**src/rtl/sm_ibuf_pkg.sv**
```systemverilog
// Shared types and default sizing for the per-warp instruction buffer.
// An entry is stored as {pc, inst}; the PC occupies the upper bits.
package sm_ibuf_pkg;

  localparam int DEF_NUM_WARPS = 4;
  localparam int DEF_DEPTH     = 2;
  localparam int DEF_INST_W    = 32;
  localparam int DEF_PC_W      = 32;

  typedef struct packed {
    logic [DEF_PC_W-1:0]   pc;
    logic [DEF_INST_W-1:0] inst;
  } ibuf_entry_t;

endpackage

```
**src/rtl/ibuf_fifo.sv**
```systemverilog
// Single-warp circular FIFO with extra-wrap-bit pointers and a synchronous clear.
// Clear (branch flush) takes priority over any push or pop in the same cycle.
module ibuf_fifo #(
  parameter int DEPTH = 2,
  parameter int W     = 64
) (
  input  logic         clk,
  input  logic         rst,
  input  logic         push,
  input  logic         pop,
  input  logic         clear,
  input  logic [W-1:0] din,
  output logic [W-1:0] head,
  output logic         empty,
  output logic         full
);

  localparam int AW = $clog2(DEPTH);

  logic [AW:0]  wr_ptr;
  logic [AW:0]  rd_ptr;
  logic [W-1:0] mem [DEPTH];

  always_ff @(posedge clk) begin
    if (rst || clear) begin
      wr_ptr <= '0;
      rd_ptr <= '0;
    end else begin
      if (push && !full)
        wr_ptr <= wr_ptr + 1'b1;
      if (pop && !empty)
        rd_ptr <= rd_ptr + 1'b1;
    end
  end

  // Storage carries no reset; only the pointers define validity.
  always_ff @(posedge clk) begin
    if (!rst && !clear && push && !full)
      mem[wr_ptr[AW-1:0]] <= din;
  end

  assign empty = (wr_ptr == rd_ptr);
  assign full  = (wr_ptr[AW-1:0] == rd_ptr[AW-1:0]) && (wr_ptr[AW] != rd_ptr[AW]);
  assign head  = mem[rd_ptr[AW-1:0]];

endmodule

```
**src/rtl/warp_ibuffer.sv**
```systemverilog
// Per-warp instruction buffer feeding the round-robin arbiter and the issue stage.
// Decodes write/pop/flush targets onto one ibuf_fifo per warp and muxes the granted head.
module warp_ibuffer
  import sm_ibuf_pkg::*;
#(
  parameter int   NUM_WARPS = DEF_NUM_WARPS,
  parameter int   DEPTH     = DEF_DEPTH,
  parameter int   INST_W    = DEF_INST_W,
  parameter int   PC_W      = DEF_PC_W,
  localparam int  WID_W     = $clog2(NUM_WARPS)
) (
  input  logic                 clk,
  input  logic                 rst,
  input  logic                 in_valid,
  output logic                 in_ready,
  input  logic [WID_W-1:0]     in_warp,
  input  logic [INST_W-1:0]    in_inst,
  input  logic [PC_W-1:0]      in_pc,
  input  logic [NUM_WARPS-1:0] stall,
  output logic [NUM_WARPS-1:0] req,
  input  logic [WID_W-1:0]     grant,
  input  logic                 grant_valid,
  output logic                 out_valid,
  input  logic                 out_ready,
  output logic [WID_W-1:0]     out_warp,
  output logic [INST_W-1:0]    out_inst,
  output logic [PC_W-1:0]      out_pc,
  input  logic                 flush,
  input  logic [WID_W-1:0]     flush_warp,
  output logic [NUM_WARPS-1:0] full
);

  typedef struct packed {
    logic [PC_W-1:0]   pc;
    logic [INST_W-1:0] inst;
  } entry_t;

  localparam int ENTRY_W = $bits(entry_t);

  logic [NUM_WARPS-1:0] empty;
  logic [NUM_WARPS-1:0] push;
  logic [NUM_WARPS-1:0] pop;
  logic [NUM_WARPS-1:0] clear;
  entry_t               head [NUM_WARPS];
  entry_t               wr_entry;
  entry_t               head_sel;
  logic                 flush_hits_grant;

  assign wr_entry = '{pc: in_pc, inst: in_inst};

  assign in_ready = !full[in_warp];
  assign req      = ~empty & ~stall;

  // A flush of the granted warp must also suppress the pop, since the entry is being discarded.
  assign flush_hits_grant = flush && (flush_warp == grant);
  assign out_valid = grant_valid && !empty[grant] && !stall[grant] && !flush_hits_grant;

  assign out_warp = grant;
  assign head_sel = head[grant];
  assign out_inst = head_sel.inst;
  assign out_pc   = head_sel.pc;

  for (genvar w = 0; w < NUM_WARPS; w++) begin : g_warp
    assign clear[w] = flush && (flush_warp == WID_W'(w));
    assign push[w]  = in_valid && in_ready && (in_warp == WID_W'(w)) && !clear[w];
    assign pop[w]   = out_valid && out_ready && (grant == WID_W'(w));

    ibuf_fifo #(
      .DEPTH (DEPTH),
      .W     (ENTRY_W)
    ) u_fifo (
      .clk   (clk),
      .rst   (rst),
      .push  (push[w]),
      .pop   (pop[w]),
      .clear (clear[w]),
      .din   (wr_entry),
      .head  (head[w]),
      .empty (empty[w]),
      .full  (full[w])
    );
  end

endmodule

```
**config.mk**
```make
export PLATFORM = ihp-sg13g2
export DESIGN_NAME = warp_ibuffer
export DESIGN_NICKNAME = d
export VERILOG_FILES = /design/src/rtl/sm_ibuf_pkg.sv /design/src/rtl/ibuf_fifo.sv /design/src/rtl/warp_ibuffer.sv
export SDC_FILE = /design/constraint.sdc
export NUM_CORES = 1
export LEC_CHECK = 0
export BUFFER_PORTS_ARGS = -buffer_cell sg13g2_buf_2
export CORE_AREA = 20 20 352 355
export DETAILED_ROUTE_END_ITERATION = 8
export DIE_AREA = 0 0 372 375
export GPL_ROUTABILITY_DRIVEN = 0
export PLACE_DENSITY = 0.64
export SLEW_MARGIN = 15
export SYNTH_ARGS = -nofsm -noshare
export SYNTH_HDL_FRONTEND = slang
export SYNTH_SLANG_ARGS = --single-unit
export TNS_END_PERCENT = 50
```
**constraint.sdc**
```tcl
create_clock -name clk -period 7.3 [get_ports clk]
set_input_delay 2.19 -clock clk [delete_from_list [all_inputs] [get_ports clk]]
set_output_delay 2.19 -clock clk [all_outputs]
set_load 0.02 [all_outputs]
```
* Word level (Yosys, flattened, before mapping)
Memory sizes are Yosys's and may differ from the RTL's. A register that Yosys moved wholly into a read port is not among the register bits. Index checks and enable logic that the tools add are counted.
Storage, ports and cells: word-level logic and storage cells 144, bits in writable memories 512, memories kept 4, input bits 80, bits in registers 16
Memory list:
- g_warp[0].u_fifo.mem | words 2, width 64, read ports 1, clocked after Yosys merged registers in 1, write ports 1, line ibuf_fifo.sv:22 | logic [W-1:0] mem [DEPTH];
- g_warp[1].u_fifo.mem | words 2, width 64, read ports 1, clocked after Yosys merged registers in 1, write ports 1, line ibuf_fifo.sv:22
- g_warp[2].u_fifo.mem | words 2, width 64, read ports 1, clocked after Yosys merged registers in 1, write ports 1, line ibuf_fifo.sv:22
- g_warp[3].u_fifo.mem | words 2, width 64, read ports 1, clocked after Yosys merged registers in 1, write ports 1, line ibuf_fifo.sv:22
Operators by class: add/sub/neg operators 8, reductions and logical operators 70, magnitude comparators 3, eq/ne operators 22, multiplexer cells 25, bitwise gates (word level) 4
Operators by type and width (number):
- $bmux W64 S2 | 1
- $mux W64 | 2
- $logic_and A1 B1 Y1 | 46
- $mux W1 | 19
- $logic_not A1 Y1 | 17
- $add A2 B1 Y2 const B | 8
- $eq A2 B2 Y1 const B | 6
- $eq A2 B2 Y1 | 5
- $not A4 Y4 | 2
- $bmux W1 S2 | 3
- $eq A2 B1 Y1 const B | 3
- $logic_not A2 Y1 | 3
- $lt A2 B3 Y1 const B | 2
- $and A4 B4 Y4 | 1
- $eq A1 B1 Y1 | 4
- $logic_or A1 B1 Y1 | 4
- $ne A1 B1 Y1 | 4
- $ge A3 B3 Y1 const B | 1
- $not A2 Y3 | 1

* Longest topological paths before layout
Gate-level depths: netlist (run 1).
depth after elaboration 12, depth in mapped cells 11

* Hierarchy
A second synthesis (run 1) with hierarchy kept.
Second synthesis, totals: cells, all modules 1636, area, all modules 47199.8 um2
Modules (own cells, without submodules):
- ibuf_fifo | times used 4, area each 10971.7 um2, cells an instance 378, seq. area each 6515.5 um2
- warp_ibuffer | times used 1, area each 3313.1 um2, cells an instance 124, seq. area each 0.0 um2

* Worst setup path after synthesis (run 1)
Ideal clock, no wire load.
kind in2out, start input port grant[0], end output port out_inst[23], data arrival time 3.262 ns, setup slack 1.848 ns, cell stages on the path 4, data required time 5.110 ns, cell sequence buf_1 -> buf_1 -> buf_1 -> mux4_1
Between the ends: longest elaborated chain between the ends 4
RTL lines:
- start: declaration | line warp_ibuffer.sv:21 | input logic [WID_W-1:0] grant,
- $not A2 Y3 (implied by the code) | line warp_ibuffer.sv:59 | assign head_sel = head[grant];
- $bmux W64 S2 | line warp_ibuffer.sv:59
- $mux W64 (implied by the code) (2 in series) | line warp_ibuffer.sv:59
- end: declaration | line warp_ibuffer.sv:26 | output logic [INST_W-1:0] out_inst,
Every way passes these cells. The select of a mux whose other input is x is not followed.

* Worst setup path in the final report (run 1)
start input port grant[0], end output port out_inst[24]
Same word-level chain as after synthesis.

==> results of run 1 <==
[state kept, by name (all words and copies together), names as in the netlist, named ones only]
signal,flops
g_warp.u_fifo.rd_ptr,8
g_warp.u_fifo.wr_ptr,8
g_warp.u_fifo.mem,512
[critical path, cell delays in order]
cell           delay (ps)
sg13g2_buf_2          180
sg13g2_buf_1          320
sg13g2_buf_1          400
sg13g2_mux4_1         330
sg13g2_buf_2          110
[logic make-up (layout without fill, tap and decap cells)]
logic type / after synthesis / in the layout
DFF: 532 / 532
and+or+nand+nor: 63 / 63
xor gates and xnor gates: 13 / 13
muxes: 834 / 834
other: 1 / 532
buffers and inverters: 196 / 394
AOI/OAI and AO/OA: 38 / 38
[Yosys cell counts]
| cell | count | area, um^2 |
|---|---|---|
| sg13g2_mux2_1 | 768 | 13900 |
| sg13g2_dfrbpq_1 | 532 | 26100 |
| sg13g2_buf_1 | 122 | 885 |
| sg13g2_mux4_1 | 66 | 2510 |
| sg13g2_buf_8 | 32 | 755 |
| sg13g2_a21oi_1 | 23 | 209 |
| sg13g2_buf_2 | 18 | 163 |
| sg13g2_buf_4 | 18 | 261 |
| sg13g2_o21ai_1 | 14 | 127 |
| sg13g2_or3_1 | 12 | 152 |
| sg13g2_nand2_1 | 11 | 79.8 |
| sg13g2_xnor2_1 | 11 | 160 |
| sg13g2_nand3_1 | 8 | 72.6 |
| sg13g2_inv_1 | 6 | 32.7 |
| sg13g2_nor2b_1 | 6 | 54.4 |
| sg13g2_and2_1 | 4 | 36.3 |
| sg13g2_nand2b_1 | 4 | 36.3 |
| sg13g2_nand3b_1 | 4 | 50.8 |
| sg13g2_nor2_1 | 4 | 29.0 |
| sg13g2_nor4_2 | 4 | 87.1 |
| sg13g2_nand4_1 | 3 | 32.7 |
| sg13g2_or4_1 | 2 | 29.0 |
| sg13g2_xor2_1 | 2 | 29.0 |
| sg13g2_a21o_1 | 1 | 12.7 |
| sg13g2_and3_1 | 1 | 12.7 |
| sg13g2_tiehi | 1 | 7.26 |
[through the flow]
stage | worst slack [ps] | utilization (%)
2_1_floorplan | 1850 | -
3_3_place_gp | 1520 | 45.8
3_5_place_dp | 1510 | 45.8
4_1_cts | 1510 | 49.9
5_1_grt | 1450 | 49.9
6_report | 1560 | 49.9
[layout make-up]
class,instances,area (um^2),area share (%)
inverters,6,32.7,0.0600
clock inverters,1,10.9,0.0200
multi-input cells,948,17700,32.5
tie cells,532,3860,7.10
repair buffers,290,2390,4.39
flip-flops and latches,532,26100,47.9
clock buffers,97,4400,8.09
[path summary, 6_finish.rpt]
check | end | from | depth (start not counted) | slack, ps
setup / recovery | out_inst[24] | grant[0] | 5 | 1560
hold / removal | g_warp[0].u_fifo.mem[0][34] | g_warp[0].u_fifo.mem[0][34] | 1 | 310
setup reg to reg | g_warp[0].u_fifo.mem[0][29] | g_warp[2].u_fifo.wr_ptr[0] | 10 | 4300
hold reg to reg | g_warp[0].u_fifo.mem[0][34] | g_warp[0].u_fifo.mem[0][34] | 1 | 310
[power breakdown]
group / internal (mW) / total, mW / switching, mW
Clock: 1.93 / 2.85 / 0.918
Combinational: 0.547 / 0.925 / 0.378
Sequential: 4.61 / 4.77 / 0.163
Total: 7.08 / 8.54 / 1.46
[routing by layer]
| layer | global-route usage (%) | routed length, um |
|---|---|---|
| Metal5 | 0 | 10 |
| Metal4 | 0.0358 | 933 |
| Metal3 | 13.0 | 37500 |
| Metal2 | 19.0 | 45500 |
==> flow_metrics.env, run 1 <==
export IMPL_placed_cell_area_mm2=0.0500
export IMPL_whs_ps=313
export IMPL_power_total_mw=8.54
export IMPL_syn_cell_area_mm2=0.0458
export IMPL_syn_avg_cell_area_um2=27.3
export IMPL_worst_ep_required_time_ps=5110
export IMPL_synth_warnings=1
export IMPL_tns_ps=0
export IMPL_worst_slew_pin_transition_ps=880
export IMPL_postSynthRegisterBits=532
export IMPL_fraction_of_the_mapped_netlist_area_in_compound_gates_pct=0.760
export IMPL_worstSetupEndpointType="output pin"
export IMPL_syn_instance_count=1677
export IMPL_post_cts_setup_buffer_count=0
export IMPL_final_instance_count_excl_fill=2406
export IMPL_ir_drop_mv=1.43
export IMPL_power_leakage_nw=3810
export IMPL_area_growth_pct=18.7
export IMPL_grt_first_pass_wirelength_um=126000
export IMPL_synthXorXnorAreaFrac_pct=0.412
export IMPL_hp_class="register to register"
export IMPL_relSlewSlack_pct=64.9
export IMPL_cellPowerDensity_mw_per_mm2=157
export IMPL_final_area_mm2=0.0544
export IMPL_placeableCoreArea_mm2=0.109
export IMPL_share_of_synthesized_cell_area_in_and_or_nand_and_nor_gates_pct=1.47
export IMPL_grt_util_all_layers_pct=7.87
export IMPL_nWellTaps=0
export IMPL_cts_num_sinks=532
export IMPL_crit_arrival_ps=3550
export IMPL_clock_buffers_created_by_tritoncts=84
export IMPL_clockRootBuffer="sg13g2_buf_16"
export IMPL_antenna_cells=0
export IMPL_chipHeight_um=375
export IMPL_maxCapViolCount=0
export IMPL_drtAntennaViolNets=0
export IMPL_critPathMaxFanout=8
export IMPL_first_global_vias=16162
export IMPL_post_place_cells=2308
export IMPL_drt_first_iter_violations=523
export IMPL_routed_wl_per_cell_um=34.9
export IMPL_start_kind="primary input"
export IMPL_post_cts_hold_buffer_count=0
export IMPL_antenna_found_initial=0
export IMPL_final_cell_mix="768 x sg13g2_mux2_1, 532 x sg13g2_dfrbpq_1, 532 x sg13g2_tiehi, 157 x sg13g2_buf_2, 133 x sg13g2_buf_1"
export IMPL_drt_drc_violations_left=0
export IMPL_failed_checks="max-fanout violations"
export IMPL_cts_resized=0
export IMPL_rsz0062_at_grt="false"
export IMPL_final_setup_skew_ps=9.02
export IMPL_fillerInstances=5782
export IMPL_starting_density_of_the_core_pct=42.0
export IMPL_layout_drive_gt1_share_pct=10.8
export IMPL_design_final_nets=2474
export IMPL_layout_min_cycle_time_ps=5740
export IMPL_combinational_family_with_the_most_area_after_synthesis="multiplexers"
export IMPL_io_pin_count=156
export IMPL_postRouteWirelength_um=84000
export IMPL_worstSkewPairLatency_ps=340
export IMPL_setup_violations_final=0
export IMPL_die_area_mm2=0.140
export IMPL_seq_area_frac_synth_pct=56.9
export IMPL_layout_cells_most_common="sg13g2_mux2_1"
export IMPL_buffer_ports_inserted=155
export IMPL_site_rows=87
export IMPL_drv_fanout=1
export IMPL_timing_final_max_slew_violations=0
export IMPL_critical_path_class="primary input to output pin"
export IMPL_maximum_frequency_from_static_timing_analysis_mhz=174
export IMPL_drt_vias_per_instance=5.86
export IMPL_post_synth_num_cell_types=26
export IMPL_cts_tree="built"
export IMPL_grt_max_degree=17
export IMPL_drt_pre_antenna_iters=4
export IMPL_die_width_um=372
export IMPL_htree_levels=4
export IMPL_hold_viol=0
export IMPL_synthMuxAreaShare_pct=35.9
export IMPL_run_status="finished, violations left"
export IMPL_global_route_overflow_total=0
export IMPL_post_dp_hpwl_um=63400
export IMPL_cts_buffer_depth=3
export IMPL_final_min_period_over_clock_period_pct=78.6
export IMPL_route_vias_total=14093
export IMPL_cts_clk_slew_worst_paths_ps=20
No activity file was read; power rests on OpenSTA's default activity.
==> run 2, diff against run 1 <==
==> constraint.sdc (replaced) <==
create_clock -name clk -period 5.7 [get_ports clk]
set_input_delay 1.71 -clock clk [delete_from_list [all_inputs] [get_ports clk]]
set_output_delay 1.71 -clock clk [all_outputs]
set_load 0.02 [all_outputs]
==> flow_metrics.env, run 2 (same netlist as run 1, synthesis figures left out) <==
export IMPL_run_status="finished, violations left"
export IMPL_failed_checks="max-fanout violations"
export IMPL_start_kind="primary input"
export IMPL_power_leakage_nw=3820
export IMPL_critPathMaxFanout=8
export IMPL_critical_path_class="primary input to output pin"
export IMPL_maxCapViolCount=0
export IMPL_hold_path_endpoint="g_warp[1].u_fifo.mem[0][38]"
export IMPL_power_total_mw=10.9
export IMPL_antenna_found_initial=0
export IMPL_worstSetupEndpointType="output pin"
export IMPL_final_cell_mix="768 x sg13g2_mux2_1, 532 x sg13g2_dfrbpq_1, 532 x sg13g2_tiehi, 173 x sg13g2_buf_2, 126 x sg13g2_buf_1"
export IMPL_drt_pre_antenna_iters=4
export IMPL_antenna_cells=0
export IMPL_io_pin_count=156
export IMPL_timing_final_max_slew_violations=0
export IMPL_buffer_ports_inserted=155
export IMPL_hold_viol=0
export IMPL_routed_wl_per_cell_um=34.8
export IMPL_grt_max_degree=17
export IMPL_worst_hold_startpoint="g_warp[1].u_fifo.mem[0][38]"
export IMPL_reg2reg_setup_slack_ps=3000
export IMPL_placed_cell_area_mm2=0.0501
export IMPL_first_global_vias=16040
export IMPL_ff2ff_path_depth=9
export IMPL_ir_drop_mv=2.22
export IMPL_final_area_mm2=0.0545
export IMPL_finalCoreUtilization_pct=50.0
export IMPL_design_final_nets=2483
export IMPL_placeableCoreArea_mm2=0.109
export IMPL_final_min_period_over_clock_period_pct=81.0
export IMPL_post_place_cells=2317
export IMPL_relSlewSlack_pct=72.7
export IMPL_htree_levels=4
export IMPL_drt_vias_per_instance=5.86
export IMPL_area_growth_pct=18.9
export IMPL_global_route_overflow_total=0
export IMPL_grt_util_all_layers_pct=7.84
export IMPL_maximum_frequency_from_static_timing_analysis_mhz=217
export IMPL_worst_ep_required_time_ps=3990
export IMPL_detailroute_wirelength_metal3_um=37900
export IMPL_crit_arrival_ps=2910
export IMPL_cts_num_sinks=532
export IMPL_site_rows=87
export IMPL_drtAntennaViolNets=0
export IMPL_rsz0062_at_grt="false"
export IMPL_grt_first_pass_wirelength_um=125000
export IMPL_starting_density_of_the_core_pct=42.0
export IMPL_layout_cells_most_common="sg13g2_mux2_1"
export IMPL_final_instance_count_excl_fill=2415
export IMPL_drv_fanout=1
export IMPL_tns_ps=0
export IMPL_nWellTaps=0
export IMPL_die_width_um=372
export IMPL_postRouteWirelength_um=84100
export IMPL_post_dp_hpwl_um=63300
export IMPL_number_of_stages_on_the_worst_hold_path=1
export IMPL_route_vias_total=14149
export IMPL_worst_slew_pin_transition_ps=684
export IMPL_ff_to_ff_start="g_warp[3].u_fifo.wr_ptr[0]"
export IMPL_highest_layer="Metal4"
export IMPL_setup_violations_final=0
export IMPL_cts_buffer_depth=3
export IMPL_r2r_end="g_warp[1].u_fifo.mem[0][43]"
export IMPL_cts_tree="built"
export IMPL_chipHeight_um=375
export IMPL_post_cts_setup_buffer_count=0
export IMPL_hp_class="register to register"
export IMPL_layout_drive_gt1_share_pct=11.4
export IMPL_clock_buffers_created_by_tritoncts=84
export IMPL_final_setup_skew_ps=8.19
export IMPL_drt_drc_violations_left=0
export IMPL_worstSkewPairLatency_ps=340
export IMPL_die_area_mm2=0.140
export IMPL_clockRootBuffer="sg13g2_buf_16"
export IMPL_post_cts_hold_buffer_count=0
export IMPL_cellPowerDensity_mw_per_mm2=201
export IMPL_cts_clk_slew_worst_paths_ps=20
export IMPL_dr_wl_metal4_um=1380
export IMPL_layout_min_cycle_time_ps=4620
export IMPL_cts_resized=0
export IMPL_metal2_length_um=44800
export IMPL_largest_reg_flops=512
export IMPL_drt_first_iter_violations=519
==> run 2: cell type report <==
class	instances	area (um^2)
clock buffer	97	4400
sequential	532	26100
clock inverter	1	10.9
multi-input combinational	948	17700
fill	5727	54600
inverter	6	32.7
timing repair buffer	299	2480
tie	532	3860
==> run 2: metal layers <==
| layer | track usage (%) | vias to the layer above |
|---|---|---|
| Metal1 | - | 7490 |
| Metal3 | 12.9 | 128 |
| Metal2 | 18.7 | 6531 |
| Metal4 | 0.284 | 0 |
| Metal5 | 0 | - |
==> run 2: how the worst max path moves through the flow <==
stage,start,endpoint,slack (ps),cells past startpoint
CTS,grant[0],out_inst[23],1050,5
global route,grant[0],out_inst[23],980,5
finish,grant[0],out_inst[23],1080,5
floorplan,grant[0],out_inst[23],1210,4
global placement,grant[0],out_inst[24],1080,5
detailed placement,grant[0],out_inst[23],1050,5
==> run 2: critical path, stage by stage <==
cell and delay [ps]:
sg13g2_buf_2 80, sg13g2_buf_1 340, sg13g2_buf_1 350, sg13g2_mux4_1 310
sg13g2_buf_2 110
==> run 2: power breakdown <==
group | internal, mW | switching (mW) | total [mW]
Clock | 2.47 | 1.18 | 3.65
Combinational | 0.702 | 0.484 | 1.19
Sequential | 5.90 | 0.209 | 6.11
Total | 9.07 | 1.87 | 10.9
==> run 2: through the flow <==
stage | setup WS (ps) | hold slack (ps)
6_report | 1080 | 313
5_1_grt | 983 | 322
4_1_cts | 1050 | 317
3_3_place_gp | 1080 | 308
3_5_place_dp | 1050 | 309
2_1_floorplan | 1210 | 295
==> run 3, diff against run 2 <==
--- a/config.mk
+++ b/config.mk
@@ -5,10 +5,11 @@
 export SDC_FILE = /design/constraint.sdc
 export NUM_CORES = 1
 export LEC_CHECK = 0
+export ABC_AREA = 1
 export BUFFER_PORTS_ARGS = -buffer_cell sg13g2_buf_2
-export CORE_AREA = 20 20 352 355
+export CORE_AREA = 20 20 370 373
 export DETAILED_ROUTE_END_ITERATION = 8
-export DIE_AREA = 0 0 372 375
+export DIE_AREA = 0 0 390 393
 export GPL_ROUTABILITY_DRIVEN = 0
 export PLACE_DENSITY = 0.64
 export SLEW_MARGIN = 15
==> constraint.sdc (replaced) <==
create_clock -name clk -period 4.5 [get_ports clk]
set_input_delay 1.35 -clock clk [delete_from_list [all_inputs] [get_ports clk]]
set_output_delay 1.35 -clock clk [all_outputs]
set_load 0.02 [all_outputs]
==> flow_metrics.env, run 3 <==
export IMPL_run_status="finished, violations left"
export IMPL_failed_checks="max-fanout violations"
export IMPL_cts_buffer_depth=3
export IMPL_drt_drc_violations_left=0
export IMPL_relSlewSlack_pct=64.3
export IMPL_critPathMaxFanout=8
export IMPL_yosysMostFrequentCell="sg13g2_nand2_1"
export IMPL_global_route_overflow_total=0
export IMPL_cts_num_sinks=532
export IMPL_layout_cells_most_common="sg13g2_nand2_1"
export IMPL_hold_viol=0
export IMPL_chipHeight_um=393
export IMPL_timing_final_max_slew_violations=0
export IMPL_drt_pre_antenna_iters=4
export IMPL_clockRootBuffer="sg13g2_buf_16"
export IMPL_post_synth_num_cell_types=25
export IMPL_grt_first_pass_wirelength_um=161000
export IMPL_fillerInstances=7319
export IMPL_start_kind="primary input"
export IMPL_grt_util_all_layers_pct=8.97
export IMPL_grt_max_degree=17
export IMPL_starting_density_of_the_core_pct=42.1
export IMPL_setup_violations_final=0
export IMPL_htree_levels=4
export IMPL_drt_vias_per_instance=5.48
export IMPL_maximum_frequency_from_static_timing_analysis_mhz=246
export IMPL_io_pin_count=156
export IMPL_syn_instance_count=3208
export IMPL_layout_drive_gt1_share_pct=10.5
export IMPL_final_instance_count_excl_fill=4025
export IMPL_post_dp_hpwl_um=83200
export IMPL_antenna_cells=0
export IMPL_buffer_ports_inserted=155
export IMPL_worstSkewPairLatency_ps=330
export IMPL_power_leakage_nw=4240
export IMPL_syn_avg_cell_area_um2=15.9
export IMPL_clock_buffers_created_by_tritoncts=84
export IMPL_die_width_um=390
export IMPL_layout_min_cycle_time_ps=4060
export IMPL_drt_first_iter_violations=1003
export IMPL_placeableCoreArea_mm2=0.122
export IMPL_largest_reg_flops=512
export IMPL_critical_path_class="primary input to output pin"
export IMPL_first_global_vias=22512
export IMPL_die_area_mm2=0.153
export IMPL_yosysTopAreaCellShare_pct=51.0
export IMPL_antenna_found_initial=1
export IMPL_postSynthRegisterBits=532
export IMPL_worst_ep_required_time_ps=3150
export IMPL_final_min_period_over_clock_period_pct=90.2
export IMPL_power_total_mw=13.3
export IMPL_post_place_cells=3927
export IMPL_synth_top_flop_cell="sg13g2_dfrbpq_1"
export IMPL_rsz0062_at_grt="false"
export IMPL_crit_arrival_ps=2710
export IMPL_final_setup_skew_ps=10.2
export IMPL_cts_clk_slew_worst_paths_ps=20
export IMPL_design_final_nets=4093
export IMPL_synth_largest_area_cell="sg13g2_dfrbpq_1"
export IMPL_ys_top_cells_by_area="sg13g2_dfrbpq_1 51%, sg13g2_nand2_1 9.6%, sg13g2_o21ai_1 9.1%, sg13g2_nand3_1 4.9%, sg13g2_a21oi_1 4.8%"
export IMPL_maxCapViolCount=0
export IMPL_site_rows=92
export IMPL_synth_common_cells="678 x sg13g2_nand2_1, 532 x sg13g2_dfrbpq_1, 512 x sg13g2_o21ai_1"
export IMPL_final_cell_mix="678 x sg13g2_nand2_1, 532 x sg13g2_dfrbpq_1, 532 x sg13g2_tiehi, 512 x sg13g2_o21ai_1, 348 x sg13g2_inv_1"
export IMPL_cellPowerDensity_mw_per_mm2=230
export IMPL_postRouteWirelength_um=107000
export IMPL_nWellTaps=0
export IMPL_hp_class="register to register"
export IMPL_area_growth_pct=13.3
export IMPL_synth_warnings=1
export IMPL_route_vias_total=22038
export IMPL_cts_resized=0
export IMPL_seq_area_frac_synth_pct=51.0
export IMPL_drtAntennaViolNets=0
export IMPL_drv_fanout=1
export IMPL_routed_wl_per_cell_um=26.5
export IMPL_post_cts_setup_buffer_count=0
export IMPL_tns_ps=0
export IMPL_ir_drop_mv=4.19
export IMPL_post_cts_hold_buffer_count=0
export IMPL_worstSetupEndpointType="output pin"
export IMPL_cts_tree="built"
export IMPL_worst_slew_pin_transition_ps=896
export IMPL_syn_cell_area_mm2=0.0511
## run 3: layout make-up
| cell class | instances | area (um^2) | share of cell area (%) |
|---|---|---|---|
| timing repair buffer | 511 | 4110 | 7.10 |
| sequential | 532 | 26100 | 45.0 |
| inverter | 351 | 1920 | 3.31 |
| clock inverter | 1 | 10.9 | 0.0188 |
| tie | 532 | 3860 | 6.67 |
| clock buffer | 97 | 4400 | 7.60 |
| multi-input combinational | 2001 | 17600 | 30.3 |
## run 3: logic make-up after synthesis
kind of cell / count (synthesis) / share of synthesized area, %
simple gates: 1203 / 20.0
compound gates: 783 / 13.9
buf+inv: 674 / 14.7
flops: 532 / 51.0
xor+xnor: 15 / 0.426
other cells: 1 / 0.0142
## run 3: final timing paths
| path | start | to | slack [ps] | cells after the start |
|---|---|---|---|---|
| worst max-delay path | grant[1] | out_pc[11] | 440 | 8 |
| worst min-delay path | g_warp[1].u_fifo.mem[1][15] | g_warp[1].u_fifo.mem[1][15] | 280 | 2 |
| worst max register to register | g_warp[0].u_fifo.wr_ptr[1] | g_warp[2].u_fifo.mem[0][14] | 2150 | 10 |
| worst min register to register | g_warp[1].u_fifo.mem[1][15] | g_warp[1].u_fifo.mem[1][15] | 280 | 2 |
## run 3: worst max-delay path: stages
cell and delay, ps:
sg13g2_buf_2 100, sg13g2_nor2_1 290, sg13g2_buf_1 290, sg13g2_buf_1 280
sg13g2_o21ai_1 90, sg13g2_a21oi_1 80, sg13g2_or4_1 110, sg13g2_buf_2 120
## run 3: per-stage QoR
stage                     cell area (um^2)  utilization, %  setup slack [ps]  hold WS [ps]
after global placement               53500            44.0               431           275
after floorplan                      55000               -               989           264
final                                57900            47.7               443           284
after detailed placement             53500            44.0               394           278
after global routing                 57900            47.7               283           296
after CTS                            57900            47.7               394           286
## run 3: power by group
group / switching (mW) / total (mW) / internal [mW]
sequential: 0.255 / 7.60 / 7.35
clock: 1.51 / 4.64 / 3.13
combinational: 0.677 / 1.10 / 0.426
total: 2.44 / 13.3 / 10.9
## run 3: layer usage
metal	global-route usage, %	wire length (um)	up-vias
Metal2	21.5	55800	9804
Metal5	0	2	-
Metal1	-	-	11889
Metal3	15.0	48400	341
Metal4	0.0384	2330	4
